==> src/rtl/move_scheduler.sv <==
// move_scheduler
//   Sits between the SPI byte receiver and game_executioner in the game_clk
//   domain. SPI command bytes carrying a move are queued in a small FIFO, and
//   at most one move is released per game tick. When the queue is empty and
//   the gravity interval has expired, a gravity move is issued instead. The
//   most recent piece select is held for the executioner.
//
// Parameters
//   DEPTH          FIFO entries (power of two, 2..16)
//   GRAVITY_TICKS  ticks between gravity moves (>= 1)
//   GRAVITY_CMD    2-bit move code issued for gravity
//
// Ports
//   game_clk        in   clock, rising edge
//   reset_n         in   synchronous, active-low reset
//   cmd_byte        in   [1:0] move, [4:2] piece select, [5] move_valid, [7:6] ignored
//   cmd_strobe      in   one-cycle pulse, cmd_byte valid
//   tick            in   one-cycle game step enable
//   busy            in   executioner cannot accept a step this cycle
//   move_out        out  move code to executioner (held until the next real move)
//   move_valid_out  out  1 = real move, 0 = no-op step
//   piece_sel       out  latest piece select, 0..6 (7 is written as 0)
//   step_valid      out  one-cycle pulse, move_out/move_valid_out valid
//   fifo_count      out  current FIFO occupancy, 0..DEPTH
//   overflow        out  sticky, a move byte was dropped because the FIFO was full
//
// Configuration
//   MOVE_SCHED_DEDUP_EN  when defined, a move byte whose [1:0] equals the move
//                        at the FIFO tail (FIFO non-empty) is discarded; this
//                        discard never counts as overflow.

module move_scheduler #(
  parameter int         DEPTH         = 4,
  parameter int         GRAVITY_TICKS = 8,
  parameter logic [1:0] GRAVITY_CMD   = 2'd1
) (
  input  logic                     game_clk,
  input  logic                     reset_n,
  input  logic [7:0]               cmd_byte,
  input  logic                     cmd_strobe,
  input  logic                     tick,
  input  logic                     busy,
  output logic [1:0]               move_out,
  output logic                     move_valid_out,
  output logic [2:0]               piece_sel,
  output logic                     step_valid,
  output logic [$clog2(DEPTH):0]   fifo_count,
  output logic                     overflow
);

  localparam int PW = $clog2(DEPTH);
  localparam int CW = PW + 1;
  localparam int GW = $clog2(GRAVITY_TICKS + 1);

  localparam logic [CW-1:0] FULL_CNT = CW'(DEPTH);
  localparam logic [GW-1:0] GRAV_MAX = GW'(GRAVITY_TICKS);

  typedef enum logic {IDLE, ISSUE} state_t;

  state_t      state, state_nxt;
  logic [1:0]  mem [DEPTH];
  logic [PW-1:0] wr_ptr, rd_ptr;
  logic [GW-1:0] grav_cnt;

  logic fifo_empty, fifo_full;
  logic is_move, dup, push, pop, ovf_set;
  logic issue, real_step;
  logic       step_nxt, mvv_nxt;
  logic [1:0] move_nxt;

  // The top two command bits carry no meaning here.
  logic unused_cmd_bits;
  assign unused_cmd_bits = ^cmd_byte[7:6];

  // Gravity counter saturates at the interval instead of wrapping.
  function automatic logic [GW-1:0] sat_inc(input logic [GW-1:0] c);
    return (c >= GRAV_MAX) ? GRAV_MAX : c + GW'(1);
  endfunction

  // Piece select 7 is not a valid piece and is folded onto 0.
  function automatic logic [2:0] map_piece(input logic [2:0] s);
    return (s == 3'd7) ? 3'd0 : s;
  endfunction

  assign fifo_empty = (fifo_count == '0);
  assign fifo_full  = (fifo_count == FULL_CNT);
  assign is_move    = cmd_strobe & cmd_byte[5];
  assign issue      = (state == ISSUE) & ~busy;
  // Pop uses the pre-edge occupancy, so a byte pushed into an empty FIFO is
  // only poppable from the following cycle.
  assign pop        = issue & ~fifo_empty;

`ifdef MOVE_SCHED_DEDUP_EN
  logic [PW-1:0] tail_idx;
  assign tail_idx = wr_ptr - PW'(1);
  assign dup      = ~fifo_empty & (cmd_byte[1:0] == mem[tail_idx]);
`else
  assign dup      = 1'b0;
`endif

  // A pop in the same cycle frees the slot, so a push into a full FIFO is
  // still accepted and does not count as overflow.
  assign push    = is_move & ~dup & (~fifo_full | pop);
  assign ovf_set = is_move & ~dup & fifo_full & ~pop;

  // FSM state register
  always_ff @(posedge game_clk) begin
    if (!reset_n) state <= IDLE;
    else          state <= state_nxt;
  end

  // FSM next state; ticks seen while in ISSUE are dropped.
  always_comb begin
    state_nxt = state;
    case (state)
      IDLE:    if (tick)  state_nxt = ISSUE;
      ISSUE:   if (!busy) state_nxt = IDLE;
      default: state_nxt = IDLE;
    endcase
  end

  // FSM outputs: decide what the next step carries. move_out keeps its last
  // real move across no-op steps.
  always_comb begin
    step_nxt  = 1'b0;
    mvv_nxt   = move_valid_out;
    move_nxt  = move_out;
    real_step = 1'b0;
    if (issue) begin
      step_nxt = 1'b1;
      if (!fifo_empty) begin
        move_nxt  = mem[rd_ptr];
        mvv_nxt   = 1'b1;
        real_step = 1'b1;
      end else if (grav_cnt == GRAV_MAX) begin
        move_nxt  = GRAVITY_CMD;
        mvv_nxt   = 1'b1;
        real_step = 1'b1;
      end else begin
        mvv_nxt   = 1'b0;
      end
    end
  end

  // Step outputs, FIFO control, gravity counter, piece select, overflow
  always_ff @(posedge game_clk) begin
    if (!reset_n) begin
      step_valid     <= 1'b0;
      move_valid_out <= 1'b0;
      move_out       <= 2'd0;
      wr_ptr         <= '0;
      rd_ptr         <= '0;
      fifo_count     <= '0;
      grav_cnt       <= '0;
      piece_sel      <= 3'd0;
      overflow       <= 1'b0;
    end else begin
      step_valid     <= step_nxt;
      move_valid_out <= mvv_nxt;
      move_out       <= move_nxt;
      if (push) wr_ptr <= wr_ptr + PW'(1);
      if (pop)  rd_ptr <= rd_ptr + PW'(1);
      case ({push, pop})
        2'b10:   fifo_count <= fifo_count + CW'(1);
        2'b01:   fifo_count <= fifo_count - CW'(1);
        default: fifo_count <= fifo_count;
      endcase
      if (real_step)  grav_cnt <= '0;
      else if (tick)  grav_cnt <= sat_inc(grav_cnt);
      if (cmd_strobe) piece_sel <= map_piece(cmd_byte[4:2]);
      if (ovf_set)    overflow <= 1'b1;
    end
  end

  // FIFO storage; contents need no reset because occupancy gates every read.
  always_ff @(posedge game_clk) begin
    if (push) mem[wr_ptr] <= cmd_byte[1:0];
  end

endmodule

==> config.mk <==
export PLATFORM = ihp-sg13g2
export DESIGN_NAME = move_scheduler
export DESIGN_NICKNAME = d
export VERILOG_FILES = /design/src/rtl/move_scheduler.sv
export SDC_FILE = /design/constraint.sdc
export NUM_CORES = 1
export LEC_CHECK = 0
export ABC_AREA = 1
export BUFFER_PORTS_ARGS = -buffer_cell sg13g2_buf_4
export CORE_MARGIN = 24
export CORE_UTILIZATION = 60
export DETAILED_ROUTE_END_ITERATION = 8
export GPL_TIMING_DRIVEN = 0
export HOLD_SLACK_MARGIN = 0.02
export PLACE_DENSITY = 0.86
export SLEW_MARGIN = 20
export SYNTH_ARGS = -nofsm -noshare
export SYNTH_HDL_FRONTEND = slang
export SYNTH_SLANG_ARGS = --single-unit
==> constraint.sdc <==
create_clock -name game_clk -period 1.7 [get_ports game_clk]
set_input_delay 0.255 -clock game_clk [delete_from_list [all_inputs] [get_ports game_clk]]
set_output_delay 0.255 -clock game_clk [all_outputs]
set_load 0.05 [all_outputs]
==> summary.txt, run 1 <==
Run status
  • Status: complete, no violations

Clock network
  • Clock buffer depth: 2
  • Number of buffers created by CTS: 9
  • Root buffer cell: buf_2
  • H-tree Lvls: 3
  • Post_cts resized: 0
  • CTS clk-pin slew, worst paths: 0.05 ns
  • Postcts setup bufs: 0
  • CTS Hold Bufs: 0
  • CTS sink count: 30
  • Skew-Pair Late Insertion Delay: 0.24 ns
  • CTS tree: done

STA
  • Skew final: 0.0146 ns
  • Final period util: 0.613
  • Setup violators final: 0
  • Worst slew margin: 0.920
  • Final slew viol count: 0
  • Final setup TNS: 0 ns
  • Min Clock Period, post-route: 1.04 ns
  • Final worst setup slack: 0.658 ns
  • Max Freq: 960 MHz
  • Max-fanout violation count: 0
  • Final hold violations: 0
  • Unrepaired setup endpoints after global routing: false
  • Worst Tran Pin Value: 0.202 ns

Die
  • DIE AREA: 12900 sq um
  • Total core area: 3950 sq um
  • Initial core utilization: 0.653
  • Tap Count: 0
  • I/O Pins: 24
  • Standard-cell rows: 16
  • DIE HEIGHT: 114 microns
  • Die width: 114 microns

Setup path
  • CP max stage cell: dfrbpq_1
  • CP Cell Sequence: nor2_2 > nand3_1 > and3_1 > nand2_1 > nand2_1 > o21ai_1
  • Crit path max-delay family: simple AND/OR/NAND/NOR gates
  • CP max stage delay: 0.23 ns
  • Crit path DAT: 1.15 ns
  • CP startpoint kind: register
  • Setup crit end kind: register
  • Setup CP Type: reg2reg
  • CP Data Required Time: 1.81 ns
  • Most used cell, CP: nand2_1
  • Crit path max fanout: 5
  • Buf/Inv on CP: 0

Power and ir drop
  • Max VDD drop: 4220 uV
  • Lkg Pwr: 67.6 nW
  • Pwr Total: 1.45 mW
  • Power Density: 453 nW/um^2

Global route
  • GRT Util Overall: 0.0525
  • Largest net degree at the start of global routing: 9
  • Vias in the first global route: 1177
  • Initial antenna violation count: 0
  • Overflow after GRT: 0
  • First-pass GRT wire length: 7010 microns

Place
  • Place WS: 0.573 ns
  • Routability cong.: 0.475
  • Inst Count DP: 214
  • Post-DP Area: 3100 sq um
  • Input/output buffers: 21
  • DP Wirelength: 3490 microns

Synth
  • YS warnings: 1
  • Post-Syn Area: 2580 sq um
  • Commonest cells post-synth: dfrbpq_1, inv_1, nand2_1, o21ai_1, a21oi_1
  • Cells after synthesis: 163
  • Top-area cell type share of the netlist area: 0.570
  • Primary FF master, synth: dfrbpq_1
  • Distinct cells, synth: 23
  • Post-synth top area cell: dfrbpq_1
  • Seq cells post-synth: 30
  • Syn Area/Cell: 15.8 sq um
  • Cell with the most instances after synthesis: dfrbpq_1
  • Post-synthesis sequential area ratio: 0.570
  • Largest cells by area after synthesis: dfrbpq_1, o21ai_1, nand2_1, a21oi_1, inv_1

Run
  • Max-cap violations: 0

Routing
  • Post-DR wirelength/cell: 19.9 microns
  • Drt via density: 5.31
  • Detailed Routing Iterations Pass 1: 4
  • Initial DRC Count: 76
  • Antenna-violating nets left: 0
  • Vias: 1195
  • DRC viols: 0
  • WL final: 4480 microns

Final layout
  • N_diodes: 0
  • Fin nets: 238
  • Fillers: 158
  • Footprint of the multi-input gates: 945 sq um
  • Layout cell share with drive strength beyond 1: 0.187
  • Finished Layout Cells: 225
  • Layout area overhead: 23.9%
  • Design area: 3190 sq um
  • FF/Latch Area: 1470 sq um

Hold path
  • Type of the most critical hold path: in2reg
==> routing by layer <==
metal / track usage / vias up / part of all wire / routed length, microns
Metal4: 0.000746 / 0 / 0.030 / 134
Metal1: - / 647 / - / -
Metal5: 0 / - / 0 / 0
Metal2: 0.147 / 515 / 0.60 / 2690
Metal3: 0.0714 / 33 / 0.37 / 1650
==> cell usage in the layout, fill, tap and decap left out, types with 7 or more instances in the layout <==
cell type   n
nand3_1     8
inv_1      24
nand2_2     7
nor2_1     11
buf_2       9
a21oi_1    16
nand2_1    22
nor3_1      7
buf_4      21
dfrbpq_1   30
o21ai_1    18
tiehi      30
==> cells by family (layout without fill, tap and decap cells) <==
| group | Yosys count | in the layout | share of synthesized area |
|---|---|---|---|
| DFF | 30 | 30 | 0.570 |
| AOI/OAI and AO/OA | 38 | 38 | 0.138 |
| other | 1 | 30 | 0.00282 |
| and+or+nand+nor | 66 | 66 | 0.217 |
| xor gates and xnor gates | 2 | 2 | 0.0113 |
| buffers and inverters | 26 | 59 | 0.0605 |
==> worst reg2reg max path, stage by stage (launching register included) <==
cell	delay, ns
dfrbpq_1	0.23
nor2_2	0.13
nand3_1	0.18
and3_1	0.16
nand2_1	0.10
nand2_1	0.08
o21ai_1	0.04
==> worst paths after layout <==
kind                                            startpoint                   endpoint  slack [ns]  cells past startpoint
worst max-delay path            fifo_count[0]$_SDFFE_PN0P_        mem[3][0]$_DFFE_PP_        0.66                      6
worst min-delay path                            cmd_strobe  piece_sel[2]$_SDFFE_PN0P_        0.19                      2
worst max register to register  fifo_count[0]$_SDFFE_PN0P_        mem[3][0]$_DFFE_PP_        0.66                      6
worst min register to register         mem[3][1]$_DFFE_PP_        mem[3][1]$_DFFE_PP_        0.30                      2
==> flip-flops by register name (all words and copies together) (netlist names), named ones only <==
name	cells
fifo_count	3
grav_cnt	4
mem	8
move_out	2
move_valid_out	1
overflow	1
piece_sel	3
rd_ptr	2
state	1
step_valid	1
wr_ptr	2
==> where the power goes <==
part | total, mW | switching, mW | internal, mW
logic | 0.139 | 0.0862 | 0.0529
clock network | 0.266 | 0.159 | 0.107
registers | 1.04 | 0.0222 | 1.02
total | 1.45 | 0.268 | 1.18
==> layout make-up <==
class	instances	share of cell area
clock buffers	9	0.0256
multi-input cells	106	0.296
repair buffers	22	0.0977
flip-flops and latches	30	0.460
clock inverters	2	0.00341
inverters	25	0.0466
tie cells	30	0.0682
plain buffers	1	0.00227
==> metrics by stage <==
step	hold WS, ns	util
after floorplan	0.268	-
after global placement	0.280	0.784
after detailed placement	0.284	0.785
after CTS	0.185	0.809
after global routing	0.165	0.809
final	0.194	0.809
Power figures use the tool's default switching activity.
==> run 2: changes to the inputs <==
- CORE_UTILIZATION: 60 -> 50
- PLACE_DENSITY: 0.86 -> 0.76
- clock period: 1.7 -> 0.9 ns (I/O delays scaled with it)
==> run 2 against run 1 <==
The flow now finishes with violations (negative setup slack). Combinational power is 110% higher. Maximum frequency is 8.0% higher. Sequential cell count stayed put. Via count is 4.8% higher. Worst hold slack worse by 0.099 ns. Critical path type unchanged. Largest cell class unchanged.
==> summary.txt, run 2 (synthesis results as in run 1) <==
Run status
  • Status: complete, but fails checks
  • Failing checks: negative setup slack

Final layout
  • Largest registers: mem: 8 flops, grav_cnt: 4 flops
  • Footprint of the multi-input gates: 1020 sq um (+8.3%)
  • FF/Latch Area: 1480 sq um (+0.74%)
  • Fin nets: 253 (+6.3%)
  • Layout area overhead: 35.1%
  • Fillers: 236 (+49%)
  • Largest register by flop count: mem
  • Layout cell share with drive strength beyond 1: 0.269 (+0.0827)
  • Most frequent cells in the layout: tiehi, buf_4, dfrbpq_1, inv_1, buf_1
  • N_diodes: 0 (unchanged)
  • Number of flip-flops in the largest register: 8 (unchanged)
  • Final core utilization: 0.716 (-0.0929)

Global route
  • Vias in the first global route: 1238 (+5.2%)
  • GRT Util Overall: 0.0474 (-0.00515)
  • First-pass GRT wire length: 7160 microns (+2.3%)
  • Gr busiest metal: Metal2
  • Metal2 usage: 0.125 (-0.0226)
  • Metal3 global-route usage: 0.0712 (-0.000291)
  • Initial antenna violation count: 0 (unchanged)
  • Largest net degree at the start of global routing: 9 (unchanged)
  • Overflow after GRT: 0 (unchanged)
  • Metal4 Resource Use GR: 0 (-0.000746)

Die
  • DIE AREA: 14400 sq um (+11%)
  • Die width: 120 microns (+5.5%)
  • DIE HEIGHT: 120 microns (+5.5%)
  • Tap Count: 0 (unchanged)
  • Standard-cell rows: 18 (+2)
  • Initial core utilization: 0.530 (-0.123)
  • I/O Pins: 24 (unchanged)
  • Total core area: 4870 sq um (+23%)

STA
  • Max-fanout violation count: 0 (unchanged)
  • Max Freq: 1040 MHz (+8.0%)
  • Setup violators final: 15 (+15)
  • Min Clock Period, post-route: 0.965 ns (-0.0773 ns)
  • Skew final: 0.00669 ns (-0.00796 ns)
  • Final worst setup slack: -0.0646 ns (-0.723 ns)
  • Worst Tran Pin Value: 0.205 ns (+0.00333 ns)
  • Worst slew margin: 0.918 (-0.00133)
  • Final hold violations: 0 (unchanged)
  • Final setup TNS: -0.438 ns (-0.438 ns)
  • Unrepaired setup endpoints after global routing: true
  • Final slew viol count: 0 (unchanged)
  • Final period util: 1.07 (+0.459)

Routing
  • WL final: 4580 microns (+2.2%)
  • Antenna-violating nets left: 0 (unchanged)
  • Vias: 1252 (+4.8%)
  • Initial DRC Count: 99 (+30%)
  • Detailed Routing Iterations Pass 1: 4 (unchanged)
  • DRC viols: 0 (unchanged)
  • Drt via density: 5.11 (-3.8%)
  • Post-DR wirelength/cell: 18.7 microns (-6.1%)

Hold path
  • Type of the most critical hold path: in2reg
  • Worst hold path depth: 2 (unchanged)
  • Hold_sp: cmd_strobe
  • Hold EP: piece_sel[2]$_SDFFE_PN0P_

Clock network
  • CTS tree: done
  • H-tree Lvls: 3 (unchanged)
  • CTS Hold Bufs: 0 (unchanged)
  • CTS sink count: 30 (unchanged)
  • CTS clk-pin slew, worst paths: 0.04 ns (about the same)
  • Clock buffer depth: 2 (unchanged)
  • Root buffer cell: buf_4
  • Skew-Pair Late Insertion Delay: 0.22 ns (-0.02 ns)
  • Number of buffers created by CTS: 9 (unchanged)

Setup path
  • R2r setup slk: -0.06 ns (-0.72 ns)
  • Reg2reg start: fifo_count[1]$_SDFFE_PN0P_
  • CP Data Required Time: 0.99 ns (-0.82 ns)
  • CP startpoint kind: register
  • R2R cell count: 7 (+1)
  • Crit path max fanout: 4 (-1)
  • Setup crit end kind: register
  • Crit path DAT: 1.05 ns (-0.10 ns)
  • Worst R2R End: fifo_count[1]$_SDFFE_PN0P_
  • Setup CP Type: reg2reg

Power and ir drop
  • Power Density: 868 nW/um^2 (+92%)
  • Lkg Pwr: 105 nW (+55%)
  • Pwr Total: 3.02 mW (+110%)
  • Max VDD drop: 8940 uV (+110%)

Place
  • Routability cong.: 0.493 (+3.8%)
  • DP Wirelength: 3360 microns (-3.7%)
  • Input/output buffers: 21 (unchanged)

Run
  • Max-cap violations: 0 (unchanged)
## run 2: final cells by class
type	count	share of cell area
sequential	30	0.425
multi-input combinational	106	0.294
timing repair buffer	37	0.121
tie	30	0.0625
clock buffer	14	0.0479
inverter	25	0.0448
clock inverter	2	0.00312
buffer	1	0.00208
## run 2: where the power goes
part	switching, mW	internal (mW)
clock	0.322	0.434
sequential	0.0418	1.94
combinational	0.174	0.117
total	0.538	2.49
## run 2: worst max path at each step
stage,from,to,slack (ns),cells after the start
finish,fifo_count[1]$_SDFFE_PN0P_,fifo_count[1]$_SDFFE_PN0P_,-0.06,7
global route,fifo_count[1]$_SDFFE_PN0P_,fifo_count[2]$_SDFFE_PN0P_,-0.15,7
CTS,fifo_count[0]$_SDFFE_PN0P_,mem[2][0]$_DFFE_PP_,-0.04,6
detailed placement,cmd_strobe,mem[1][0]$_DFFE_PP_,-0.11,6
global placement,cmd_strobe,mem[2][1]$_DFFE_PP_,-0.09,6
floorplan,fifo_count[2]$_SDFFE_PN0P_,fifo_count[2]$_SDFFE_PN0P_,-0.02,8
## run 2: per-layer routing
layer | vias up | routed length (microns)
Metal1 | 686 | -
Metal2 | 547 | 2610
Metal3 | 19 | 1840
Metal4 | 0 | 130
Metal5 | - | 0
## run 2: through the flow
stage	area, sq um	hold WS [ns]	cells	worst slack [ns]
6_report	3480	0.0949	245	-0.0646
5_1_grt	3480	0.0758	245	-0.150
4_1_cts	3390	0.0826	239	-0.0354
3_5_place_dp	3110	0.287	214	-0.108
3_3_place_gp	3100	0.281	213	-0.0934
2_1_floorplan	2800	0.210	192	-0.0190
## run 2: repair_timing
item / CTS / global route
pin swaps: 10 / 11
gates resized for setup: 8 / 13
setup buffers: 10 / 7
setup endpoints to repair: 18 / 23
## run 2: worst max-delay path, stage by stage (launching register included)
cell,delay (ns)
dfrbpq_2,0.19
nor2_2,0.10
nand3_1,0.17
nand3_1,0.11
nand2_2,0.09
buf_1,0.09
nand2_1,0.04
a21oi_1,0.05
